--- config.mk ---
export PLATFORM = asap7
export DESIGN_NAME = pipeline_control_unit
export DESIGN_NICKNAME = d
export VERILOG_FILES = /design/src/rtl/pipeline_control_unit.sv
export SDC_FILE = /design/constraint.sdc
export NUM_CORES = 1
export LEC_CHECK = 0
export BUFFER_PORTS_ARGS = -buffer_cell BUFx2_ASAP7_75t_R
export CAP_MARGIN = 20
export CORE_AREA = 1.2 1.2 10.7 10.9
export CORNER = BC
export CTS_CLUSTER_DIAMETER = 50
export DETAILED_ROUTE_END_ITERATION = 16
export DIE_AREA = 0 0 11.9 12.1
export REMOVE_ABC_BUFFERS = 1
export SLEW_MARGIN = 0
export SYNTH_ARGS = -nofsm -noshare
export SYNTH_HDL_FRONTEND = slang
export SYNTH_SLANG_ARGS = --single-unit
--- constraint.sdc ---
# times in ps, capacitances in fF
create_clock -name clock -period 265 [get_ports clock]
set_input_delay 26.5 -clock clock [delete_from_list [all_inputs] [get_ports clock]]
set_output_delay 26.5 -clock clock [all_outputs]
set_load 0.5 [all_outputs]
--- src/rtl/pipeline_control_unit.sv ---
// Pipeline control unit: sequences halt/stall/return flushes and interrupt entry for fetch/decode (optional PCU_IRQ_LATCH_EN).
// Latency: every output is registered; a request sampled on a falling clock edge drives the outputs from that edge on.
// Backpressure: none; blocked interrupts are deferred, and are held in irq_pending only when PCU_IRQ_LATCH_EN is defined.
module pipeline_control_unit #(
    parameter int ADDR_WIDTH = 14,
    parameter int NUM_IRQ    = 4,
    parameter int RET_FLUSH  = 4
) (
    input  logic                  clock,
    input  logic                  reset,
    input  logic                  return_req,
    input  logic                  halt,
    input  logic                  fetch_stl_req,
    input  logic                  dec_stl_req,
    input  logic [NUM_IRQ-1:0]    irq,
    input  logic                  irq_enable,
    input  logic [ADDR_WIDTH-1:0] irq_vector_base,
    output logic                  stall_fetch,
    output logic                  stall_decode,
    output logic [2:0]            prog_cntr_load_sel,
    output logic                  inst_word_sel,
    output logic [31:0]           new_inst_word,
    output logic [ADDR_WIDTH-1:0] prog_cntr_int_addr,
    output logic [NUM_IRQ-1:0]    irq_ack,
    output logic [NUM_IRQ-1:0]    irq_pending,
    output logic [3:0]            state
);

    typedef enum logic [3:0] {
        ST_NORMAL       = 4'd0,
        ST_HALT         = 4'd1,
        ST_INTERRUPT    = 4'd2,
        ST_STALL_FETCH  = 4'd3,
        ST_STALL_DECODE = 4'd4,
        ST_RETURN       = 4'd5
    } state_t;

    localparam logic [2:0] SEL_HOLD = 3'b000;
    localparam logic [2:0] SEL_INC  = 3'b001;
    localparam logic [2:0] SEL_VEC  = 3'b010;
    localparam logic [3:0] FLUSH_INIT = 4'(RET_FLUSH - 1);

    state_t                  state_q, state_d;
    logic                    stall_fetch_q, stall_fetch_d;
    logic                    stall_decode_q, stall_decode_d;
    logic [2:0]              sel_q, sel_d;
    logic                    iws_q, iws_d;
    logic [31:0]             word_q, word_d;
    logic [ADDR_WIDTH-1:0]   addr_q, addr_d;
    logic [NUM_IRQ-1:0]      ack_q, ack_d;
    logic [3:0]              flush_cnt_q, flush_cnt_d;
    logic                    flush_tail_q, flush_tail_d;

    logic [NUM_IRQ-1:0]      irq_active;
    logic [NUM_IRQ-1:0]      irq_onehot;
    logic [2:0]              irq_id;
    logic                    irq_found;
    logic                    irq_take;
    logic [ADDR_WIDTH-1:0]   vec_addr;
    logic [31:0]             inj_word;
    logic                    enter_irq;
    logic [2:0]              enter_sel;

`ifdef PCU_IRQ_LATCH_EN
    logic [NUM_IRQ-1:0]      pending_q, pending_d;

    always_comb begin
        irq_active = pending_q | irq;
    end
`else
    always_comb begin
        irq_active = irq;
    end
`endif

    // Lowest set line wins; its index selects the vector table slot.
    always_comb begin
        irq_id     = 3'd0;
        irq_onehot = '0;
        irq_found  = 1'b0;
        for (int i = 0; i < NUM_IRQ; i++) begin
            if (irq_active[i] && !irq_found) begin
                irq_found     = 1'b1;
                irq_id        = 3'(i);
                irq_onehot[i] = 1'b1;
            end
        end
        irq_take = irq_enable && irq_found;
        vec_addr = irq_vector_base + ADDR_WIDTH'({irq_id, 2'b00});
        inj_word = 32'h0000_0042 | (32'(vec_addr) << (32 - ADDR_WIDTH));
    end

    always_comb begin
        state_d        = ST_NORMAL;
        stall_fetch_d  = 1'b0;
        stall_decode_d = 1'b0;
        sel_d          = SEL_INC;
        iws_d          = 1'b0;
        word_d         = '0;
        addr_d         = '0;
        ack_d          = '0;
        flush_cnt_d    = '0;
        flush_tail_d   = 1'b0;
        enter_irq      = 1'b0;
        enter_sel      = SEL_VEC;

        case (state_q)
            ST_NORMAL: begin
                if (return_req) begin
                    state_d       = ST_RETURN;
                    stall_fetch_d = 1'b1;
                    sel_d         = SEL_HOLD;
                    flush_cnt_d   = FLUSH_INIT;
                end else if (halt) begin
                    state_d        = ST_HALT;
                    stall_fetch_d  = 1'b1;
                    stall_decode_d = 1'b1;
                    iws_d          = 1'b1;
                end else if (fetch_stl_req) begin
                    state_d       = ST_STALL_FETCH;
                    stall_fetch_d = 1'b1;
                    iws_d         = 1'b1;
                end else if (dec_stl_req) begin
                    state_d       = ST_STALL_DECODE;
                    stall_fetch_d = 1'b1;
                    sel_d         = SEL_HOLD;
                    iws_d         = 1'b1;
                end else if (irq_take) begin
                    enter_irq = 1'b1;
                    enter_sel = SEL_HOLD;
                end
            end
            ST_HALT: begin
                if (irq_take) begin
                    enter_irq = 1'b1;
                end else begin
                    state_d        = ST_HALT;
                    stall_fetch_d  = 1'b1;
                    stall_decode_d = 1'b1;
                    iws_d          = 1'b1;
                end
            end
            ST_STALL_FETCH, ST_STALL_DECODE: begin
                enter_irq = irq_take;
            end
            ST_RETURN: begin
                // The tail flag adds one cycle after the counter hits zero.
                if (!(flush_cnt_q == 4'd0 && flush_tail_q)) begin
                    state_d       = ST_RETURN;
                    stall_fetch_d = 1'b1;
                    iws_d         = 1'b1;
                    if (flush_cnt_q != 4'd0) begin
                        flush_cnt_d = flush_cnt_q - 4'd1;
                    end else begin
                        flush_tail_d = 1'b1;
                    end
                end
            end
            ST_INTERRUPT: begin
            end
            default: begin
            end
        endcase

        if (enter_irq) begin
            state_d        = ST_INTERRUPT;
            stall_fetch_d  = 1'b1;
            stall_decode_d = 1'b0;
            sel_d          = enter_sel;
            iws_d          = 1'b1;
            word_d         = inj_word;
            addr_d         = vec_addr;
            ack_d          = irq_onehot;
        end
    end

`ifdef PCU_IRQ_LATCH_EN
    // An acknowledge clears the line even if it is re-asserted in the same cycle.
    always_comb begin
        pending_d = (pending_q | irq) & ~ack_d;
    end

    always_ff @(negedge clock) begin
        if (reset) begin
            pending_q <= '0;
        end else begin
            pending_q <= pending_d;
        end
    end

    assign irq_pending = pending_q;
`else
    assign irq_pending = '0;
`endif

    always_ff @(negedge clock) begin
        if (reset) begin
            state_q        <= ST_NORMAL;
            stall_fetch_q  <= 1'b0;
            stall_decode_q <= 1'b0;
            sel_q          <= SEL_INC;
            iws_q          <= 1'b0;
            word_q         <= '0;
            addr_q         <= '0;
            ack_q          <= '0;
            flush_cnt_q    <= '0;
            flush_tail_q   <= 1'b0;
        end else begin
            state_q        <= state_d;
            stall_fetch_q  <= stall_fetch_d;
            stall_decode_q <= stall_decode_d;
            sel_q          <= sel_d;
            iws_q          <= iws_d;
            word_q         <= word_d;
            addr_q         <= addr_d;
            ack_q          <= ack_d;
            flush_cnt_q    <= flush_cnt_d;
            flush_tail_q   <= flush_tail_d;
        end
    end

    assign stall_fetch        = stall_fetch_q;
    assign stall_decode       = stall_decode_q;
    assign prog_cntr_load_sel = sel_q;
    assign inst_word_sel      = iws_q;
    assign new_inst_word      = word_q;
    assign prog_cntr_int_addr = addr_q;
    assign irq_ack            = ack_q;
    assign state              = state_q;

endmodule

==> flow_summary.toml, run 1 <==
[run_status]
outcome = "finished with violations"
violations = "negative setup slack"

[route]
top_layer = "M5"
firstDrtPassIters = 2
wire_per_inst_um = 1.45
wl_m2_um = 199
wl_m3_um = 260
ant_nets = 0
via_count = 2066
wl_um = 575
viasPerCell = 5.20
wl_m4_um = 69
drt_first_iter_violations = 32
drc = 0

[final_layout]
fillCellCount = 478
final_nets = 352
n_antenna_cell = 0
syn2layout_area_growth_pct = 43.9
finish.instance_area_um2 = 37.6
drive_gt1_share_pct = 53.2

[synthesis]
synth_area_leader_cell = "DFFLQNx1"
netlist_top_cells_count = "INVx1, BUFx2, DFFLQNx1"
synth-simple-area-share_pct = 22.6
yosysWarnings = 1
synth_comb_area_leader = "simple AND/OR/NAND/NOR gates"
async_flop_share_pct = 0
synth_cell_types = 29
syn-instance-count = 223
yosysMostFrequentCell = "INVx1"
synth-compound-area-share_pct = 17.2
ys_seq_area_share_pct = 35.7
syn-cell-area_um2 = 26.2
synth-seq-cells = 32
synthAdderAreaFrac_pct = 0.780
avgSynthCellArea_um2 = 0.117
synth.area.top_cells = "DFFLQNx1, BUFx2, INVx1"
synth-xor-area-share_pct = 3.07
ys.flop_type = "DFFLQNx1"
yosysTopAreaCellShare_pct = 35.7

[run]
drv_cap = 0

[power_and_ir_drop]
p_per_area_mw_per_mm2 = 17300
vdd_drop_max_uv = 3740
p_leak_nw = 24.0

[sta]
finClkSkew_ps = 3.50
slew_headroom_pct = 88.0
tightest_slew_ps = 38.5
rsz0062_at_grt = "true"
finalMaxSlewViolations = 0
finalSetupViolCount = 27
hold_violations = 0
worst_slack_ps = -24.2

[critical_path]
cp_data_arrival_time_ps = 184
r2r_cells = 7
setup.worst_path.start_class = "input port"
timing.reg2reg.setup_slack_ps = 62
reg2reg_to = "prog_cntr_load_sel[0]"
endpoint_kind = "flip-flop"
crit_top_cell = "OA211x2"
critical_path_class = "in -> reg"
path_cells = "BUFx12f > INVx4 > AND2x4 > OA211x2 > FAx1 > BUFx3 > OR4x2 > OA31x2 > OA211x2"
critPathMaxStageDelay_ps = 34
r2r_start = "state[2]"
required_ps = 160
crit_slowest_cell = "OR4x2"
critPathMaxFanout = 4

[clocking]
cts_tree = "built"
clockBufferDepth = 2
root_buffer = "BUFx2"
htreeDepth = 2
cts.clk_slew.worst_paths_ps = 21
cts.sinks = 32
holdBufCountCts = 0
clk_latency_ps = 38
numCtsBuffers = 5

[die]
num_io_pins = 89
floorplan.initialDensity_pct = 29.3
core.rowCount = 35
die_h_um = 12.1
die_x_um = 11.9
die-area_um2 = 144
core_region_area_um2 = 89.3

[global_route]
grt_max_degree = 16
grt_pass1_wl_um = 909
overflow = 0
grt_pass1_vias = 2086
grt_usage_pct = 4.87

[placement]
portBuffers = 66
placed_cell_area_um2 = 33.7
post-dp-hpwl_um = 454
dpl_worst_slack_ps = -85.0
place.gp.congestion = 0.510

[worst_hold_path]
min_from = "flush_cnt_q[3]"
hp-class = "reg -> reg"
holdPathEnd = "flush_cnt_q[3]"
whs_path_depth = 1
[critical path: cells and delay by family]
kind                       cells  cell delay [ps]
AOI/OAI and AO/OA              3               61
and+or+nand+nor                2               46
buffers and inverters          3               32
adders and majority gates      1               16
[power breakdown]
group | switching (W) | leakage, nW | internal, W | total, W
logic | 0.000124 | 18.4 | 0.000171 | 0.000295
registers | 0.0000147 | 5.21 | 0.000231 | 0.000246
clock network | 0.0000660 | 0.440 | 0.0000455 | 0.000112
[per-stage QoR]
| stage | setup TNS (ps) | instances | total power (W) | hold WS (ps) | util (%) |
|---|---|---|---|---|---|
| 3_3_place_gp | -1539 | 373 | 0.000498 | 39.8 | 37.8 |
| 2_1_floorplan | -734 | 202 | 0.000405 | 38.7 | - |
| 4_1_cts | -240 | 392 | 0.000647 | 39.8 | 41.4 |
| 6_report | -236 | 397 | 0.000652 | 39.6 | 42.2 |
| 5_1_grt | -275 | 397 | 0.000678 | 40.5 | 42.2 |
| 3_5_place_dp | -1533 | 373 | 0.000499 | 39.9 | 37.8 |
[layout by cell type, fill, tap and decap left out, types with 6 or more instances in the layout]
cell type | netlist | layout
BUFx3 | 0 | 54
BUFx6f | 2 | 9
OA31x2 | 5 | 6
NAND2x1 | 7 | 6
DFFLQNx1 | 32 | 32
OA211x2 | 9 | 9
AND2x2 | 11 | 9
INVx1 | 47 | 44
TIELOx1 | 1 | 22
AND3x1 | 20 | 20
BUFx2 | 39 | 56
[cell families (layout without fill, tap and decap cells)]
group           after synthesis  after routing
simple gates                 61             61
buf+inv                      90            172
other cells                   1             22
fa+ha+maj                     1              1
compound gates               33             34
flops                        32             32
xor+xnor                      5              5
[flip-flops by register name, indices dropped and copies added (netlist names)]
register            count
prog_cntr_int_addr     14
stall_decode            1
irq_ack                 4
flush_tail_q            1
stall_fetch             1
state                   3
flush_cnt_q             4
new_inst_word           1
inst_word_sel           1
prog_cntr_load_sel      2
[layout make-up]
| type | count | area (µm²) | share of cell area, % |
|---|---|---|---|
| repair buffers | 116 | 10.3 | 27.3 |
| well taps | 70 | 2.04 | 5.42 |
| multi-input cells | 101 | 12.2 | 32.3 |
| tie cells | 22 | 0.962 | 2.56 |
| clock inverters | 1 | 0.0729 | 0.194 |
| clock buffers | 7 | 0.598 | 1.59 |
| inverters | 48 | 2.19 | 5.81 |
| flip-flops and latches | 32 | 9.33 | 24.8 |
[repair_timing]
item,in CTS,in global routing
endpoints found under the setup margin,26,35
pin swaps,23,14
cloned,1,0
resized for setup,29,12
setup buffers,10,5
[per-layer routing]
metal | vias up | track usage (%)
M7 | - | 0
M3 | 124 | 9.53
M6 | 0 | 0
M4 | 52 | 2.58
M5 | 0 | 2.48
M2 | 1018 | 9.31
M1 | 872 | -
[how the worst max path moves through the flow]
| stage | startpoint | end | slack, ps | cells past startpoint |
|---|---|---|---|---|
| final | irq[2] | prog_cntr_int_addr[12] | -24 | 9 |
| after global routing | irq[2] | prog_cntr_int_addr[12] | -25 | 9 |
| after CTS | irq[2] | prog_cntr_int_addr[11] | -29 | 9 |
| after detailed placement | irq[2] | prog_cntr_int_addr[13] | -85 | 9 |
| after global placement | irq[2] | prog_cntr_int_addr[13] | -83 | 9 |
| after floorplan | irq[2] | prog_cntr_int_addr[13] | -71 | 8 |
No activity file was read; power rests on OpenSTA's default activity.
==> run 2: changes to the inputs <==
--- a/config.mk
+++ b/config.mk
@@ -7,11 +7,11 @@
 export LEC_CHECK = 0
 export BUFFER_PORTS_ARGS = -buffer_cell BUFx2_ASAP7_75t_R
 export CAP_MARGIN = 20
-export CORE_AREA = 1.2 1.2 10.7 10.9
+export CORE_AREA = 2.5 2.5 12 12.2
 export CORNER = BC
 export CTS_CLUSTER_DIAMETER = 50
 export DETAILED_ROUTE_END_ITERATION = 16
-export DIE_AREA = 0 0 11.9 12.1
+export DIE_AREA = 0 0 14.5 14.7
 export REMOVE_ABC_BUFFERS = 1
 export SLEW_MARGIN = 0
 export SYNTH_ARGS = -nofsm -noshare
==> flow_summary.toml, run 2 (synthesis gave the netlist of run 1 again) <==
[final_layout]
final_nets = 347
layout_common_cells = "BUFx3, INVx1, BUFx2"
largest_reg_flops = 14
drive_gt1_share_pct = 52.2
final_common_cell = "BUFx3"
syn2layout_area_growth_pct = 41.6
finish.instance_area_um2 = 37.0
post-route-util_pct = 41.5
n_antenna_cell = 0

[die]
die_x_um = 14.5
core_region_area_um2 = 89.3
num_io_pins = 89
die-area_um2 = 213
core.rowCount = 35
floorplan.initialDensity_pct = 29.3
die_h_um = 14.7

[power_and_ir_drop]
p_per_area_mw_per_mm2 = 17700
vdd_drop_max_uv = 4610
p_leak_nw = 23.7

[sta]
rsz0062_at_grt = "true"
finalSetupViolCount = 20
finalMaxSlewViolations = 0
tightest_slew_ps = 38.2
finClkSkew_ps = 2.83
holdWs_ps = 40.4
worst_slack_ps = -24.8
slew_headroom_pct = 88.1
hold_violations = 0

[route]
ant_nets = 0
wl_m4_um = 87
drt_first_iter_violations = 20
via_count = 2053
wire_per_inst_um = 1.78
wl_m3_um = 284
viasPerCell = 5.24
wl_um = 699
drc = 0
firstDrtPassIters = 4
wl_m2_um = 238

[global_route]
grt_pass1_wl_um = 1050
grt_usage_pct = 3.88
overflow = 0
grt_pass1_vias = 2038
grt_max_degree = 27

[worst_hold_path]
min_from = "flush_cnt_q[3]"
hp-class = "reg -> reg"

[clocking]
htreeDepth = 2
root_buffer = "BUFx2"
clk_latency_ps = 38
cts.clk_slew.worst_paths_ps = 20
numCtsBuffers = 5
cts.sinks = 32
cts_tree = "built"
clockBufferDepth = 2

[placement]
placed_cell_area_um2 = 33.9
portBuffers = 66
post-dp-hpwl_um = 572
place.gp.congestion = 0.519
dpl_worst_slack_ps = -85.3

[critical_path]
path_cells = "BUFx12f > INVx5 > AND2x4 > OA211x2 > FAx1 > BUFx3 > OR4x2 > OA31x2 > OA211x2"
crit_slowest_cell = "OR4x2"
required_ps = 161
critical_path_class = "in -> reg"
crit_top_cell = "OA211x2"
endpoint_kind = "flip-flop"
cp_data_arrival_time_ps = 185
setup.worst_path.start_class = "input port"
critPathMaxFanout = 4
critPathMaxStageDelay_ps = 35
critPathLaunch = "irq[2]"
r2r_start = "state[2]"

[run_status]
violations = "negative setup slack"
outcome = "finished with violations"

[run]
drv_cap = 0
==> run 2: cell count changes in the layout (fill, tap and decap cells not counted), sizes merged <==
cell,delta
BUF,-5
==> run 2: through the flow <==
step           TNS [ps]  cells  power, W
3_3_place_gp      -1524    373  0.000504
4_1_cts            -221    392  0.000655
5_1_grt            -278    392  0.000682
2_1_floorplan      -734    202  0.000405
3_5_place_dp      -1537    373  0.000505
6_report           -206    392  0.000655
==> run 2: final timing paths <==
| path | end | slack (ps) | cells after the start |
|---|---|---|---|
| min reg2reg | flush_cnt_q[3] | 40 | 1 |
| min | flush_cnt_q[3] | 40 | 1 |
| max reg2reg | prog_cntr_load_sel[0] | 54 | 8 |
| max | prog_cntr_int_addr[12] | -25 | 9 |
==> run 2: final cells by class <==
type | instances | area [µm²]
clock inverter | 1 | 0.0729
tie | 22 | 0.962
tap | 70 | 2.04
timing repair buffer | 111 | 9.83
multi-input combinational | 101 | 11.9
clock buffer | 7 | 0.671
fill | 457 | 52.3
sequential | 32 | 9.33
inverter | 48 | 2.20
==> run 2: power breakdown <==
group | internal, W | leakage [nW] | switching, W
registers | 0.000231 | 5.21 | 0.0000145
logic | 0.000163 | 17.9 | 0.000124
clock network | 0.0000576 | 0.538 | 0.0000658
total | 0.000451 | 23.7 | 0.000204
==> run 2: routing by layer <==
metal	global-route usage, %	part of all wire, %	vias up
M6	0	0	0
M4	2.49	12	58
M2	6.87	34	1005
M5	3.07	13	0
M7	0	0	-
M1	-	-	862
M3	6.88	41	128
==> run 2: critical path, delay by kind of cell <==
kind	cells	cell delay [ps]
buffers and inverters	3	33
adder cells (fa/ha/maj)	1	16
AO/OA/AOI/OAI	3	61
AND/OR/NAND/NOR	2	47
==> run 2: repair_timing <==
item,CTS,global route
hold buffers,0,0
gates cloned,1,0
setup endpoints to repair,27,47
setup buffers,10,1
pin swaps,19,6
gates resized for setup,24,26
==> run 3: changes to the inputs <==
--- a/config.mk
+++ b/config.mk
@@ -17,3 +17,4 @@
 export SYNTH_ARGS = -nofsm -noshare
 export SYNTH_HDL_FRONTEND = slang
 export SYNTH_SLANG_ARGS = --single-unit
+export TNS_END_PERCENT = 10
==> flow_summary.toml, run 3 (synthesis gave the netlist of run 1 again) <==
[run_status]
outcome = "finished with violations"
violations = "negative setup slack"

[die]
floorplan.initialDensity_pct = 29.3
die_h_um = 14.7
core_region_area_um2 = 89.3
core.rowCount = 35
num_io_pins = 89
die_x_um = 14.5
die-area_um2 = 213

[power_and_ir_drop]
p_leak_nw = 22.3
p_per_area_mw_per_mm2 = 17600
vdd_drop_max_uv = 4580

[route]
via_count = 1996
wl_m2_um = 230
ant_nets = 0
viasPerCell = 5.20
wire_per_inst_um = 1.74
wl_m4_um = 86
top_layer = "M5"
drt_first_iter_violations = 16
wl_um = 670
firstDrtPassIters = 2
drc = 0
wl_m3_um = 265

[sta]
worst_slack_ps = -25.2
finalSetupViolCount = 24
tightest_slew_ps = 39.4
finClkSkew_ps = 2.74
slew_headroom_pct = 87.7
hold_violations = 0
finalMaxSlewViolations = 0
rsz0062_at_grt = "true"

[critical_path]
setup.worst_path.start_class = "input port"
critPathMaxFanout = 4
cp_data_arrival_time_ps = 186
critical_path_class = "in -> reg"
required_ps = 161
endpoint_kind = "flip-flop"

[clocking]
numCtsBuffers = 5
cts.sinks = 32
clk_latency_ps = 38
htreeDepth = 2
cts.clk_slew.worst_paths_ps = 20
root_buffer = "BUFx2"
holdBufCountCts = 0
clockBufferDepth = 2
cts_tree = "built"

[run]
drv_cap = 0

[global_route]
grt_usage_pct = 3.73
grt_pass1_wl_um = 1010
grt_pass1_vias = 1959
overflow = 0
grt_max_degree = 27

[placement]
place.gp.congestion = 0.519
placed_cell_area_um2 = 33.9
dpl_worst_slack_ps = -85.3
portBuffers = 66
post-dp-hpwl_um = 572

[final_layout]
finish.instance_area_um2 = 35.8
drive_gt1_share_pct = 51.3
layout_common_cells = "BUFx2, BUFx3, INVx1"
final_common_cell = "BUFx2"
syn2layout_area_growth_pct = 36.7
n_antenna_cell = 0
final_nets = 339
largest_reg_flops = 14
fillCellCount = 461

[worst_hold_path]
hp-class = "reg -> reg"
-- run 3: path summary, 6_finish.rpt --
| path | startpoint | end | slack (ps) | cells past startpoint |
|---|---|---|---|---|
| hold reg to reg | flush_cnt_q[3] | flush_cnt_q[3] | 40 | 1 |
| hold / removal | flush_cnt_q[3] | flush_cnt_q[3] | 40 | 1 |
| setup / recovery | irq[2] | prog_cntr_int_addr[12] | -25 | 9 |
| setup reg to reg | state[2] | prog_cntr_int_addr[4] | 67 | 6 |
-- run 3: per-stage QoR --
stage	instances	TNS (ps)	hold WS [ps]	total power [W]	util, %
2_1_floorplan	202	-734	38.7	0.000405	-
3_5_place_dp	373	-1537	40.4	0.000505	37.9
5_1_grt	384	-403	40.9	0.000655	40.0
4_1_cts	384	-346	40.3	0.000632	39.8
3_3_place_gp	373	-1524	39.6	0.000504	37.9
6_report	384	-331	40.4	0.000630	40.0
-- run 3: cell type report --
type                    instances  area [µm²]  share of cell area (%)
inverters                      48        2.20                    6.16
flip-flops and latches         32        9.33                    26.1
clock buffers                   7       0.671                    1.88
well taps                      70        2.04                    5.71
multi-input cells             100        11.7                    32.8
clock inverters                 1      0.0729                   0.204
tie cells                      22       0.962                    2.69
repair buffers                104        8.75                    24.5
-- run 3: timing repair --
item	CTS	global route
resized for setup	18	14
endpoints found under the setup margin	27	49
setup buffers	3	0
pin swaps	18	6
-- run 3: routing by layer --
| layer | GRT usage, % | vias to the layer above |
|---|---|---|
| M1 | - | 843 |
| M6 | 0 | 0 |
| M5 | 2.97 | 0 |
| M4 | 2.49 | 59 |
| M7 | 0 | - |
| M3 | 6.35 | 135 |
| M2 | 6.82 | 959 |
-- run 3: worst max-delay path, cell delays in order --
cell and delay, ps:
BUFx12f 10, INVx4 4, AND2x4 13, OA211x2 20, FAx1 16, BUFx3 18, OR4x2 35, OA31x2 20
OA211x2 22
-- run 3: power by group --
group          switching (W)  internal [W]
Clock              0.0000656     0.0000576
Combinational       0.000117      0.000144
Sequential         0.0000150      0.000231
Total               0.000197      0.000432
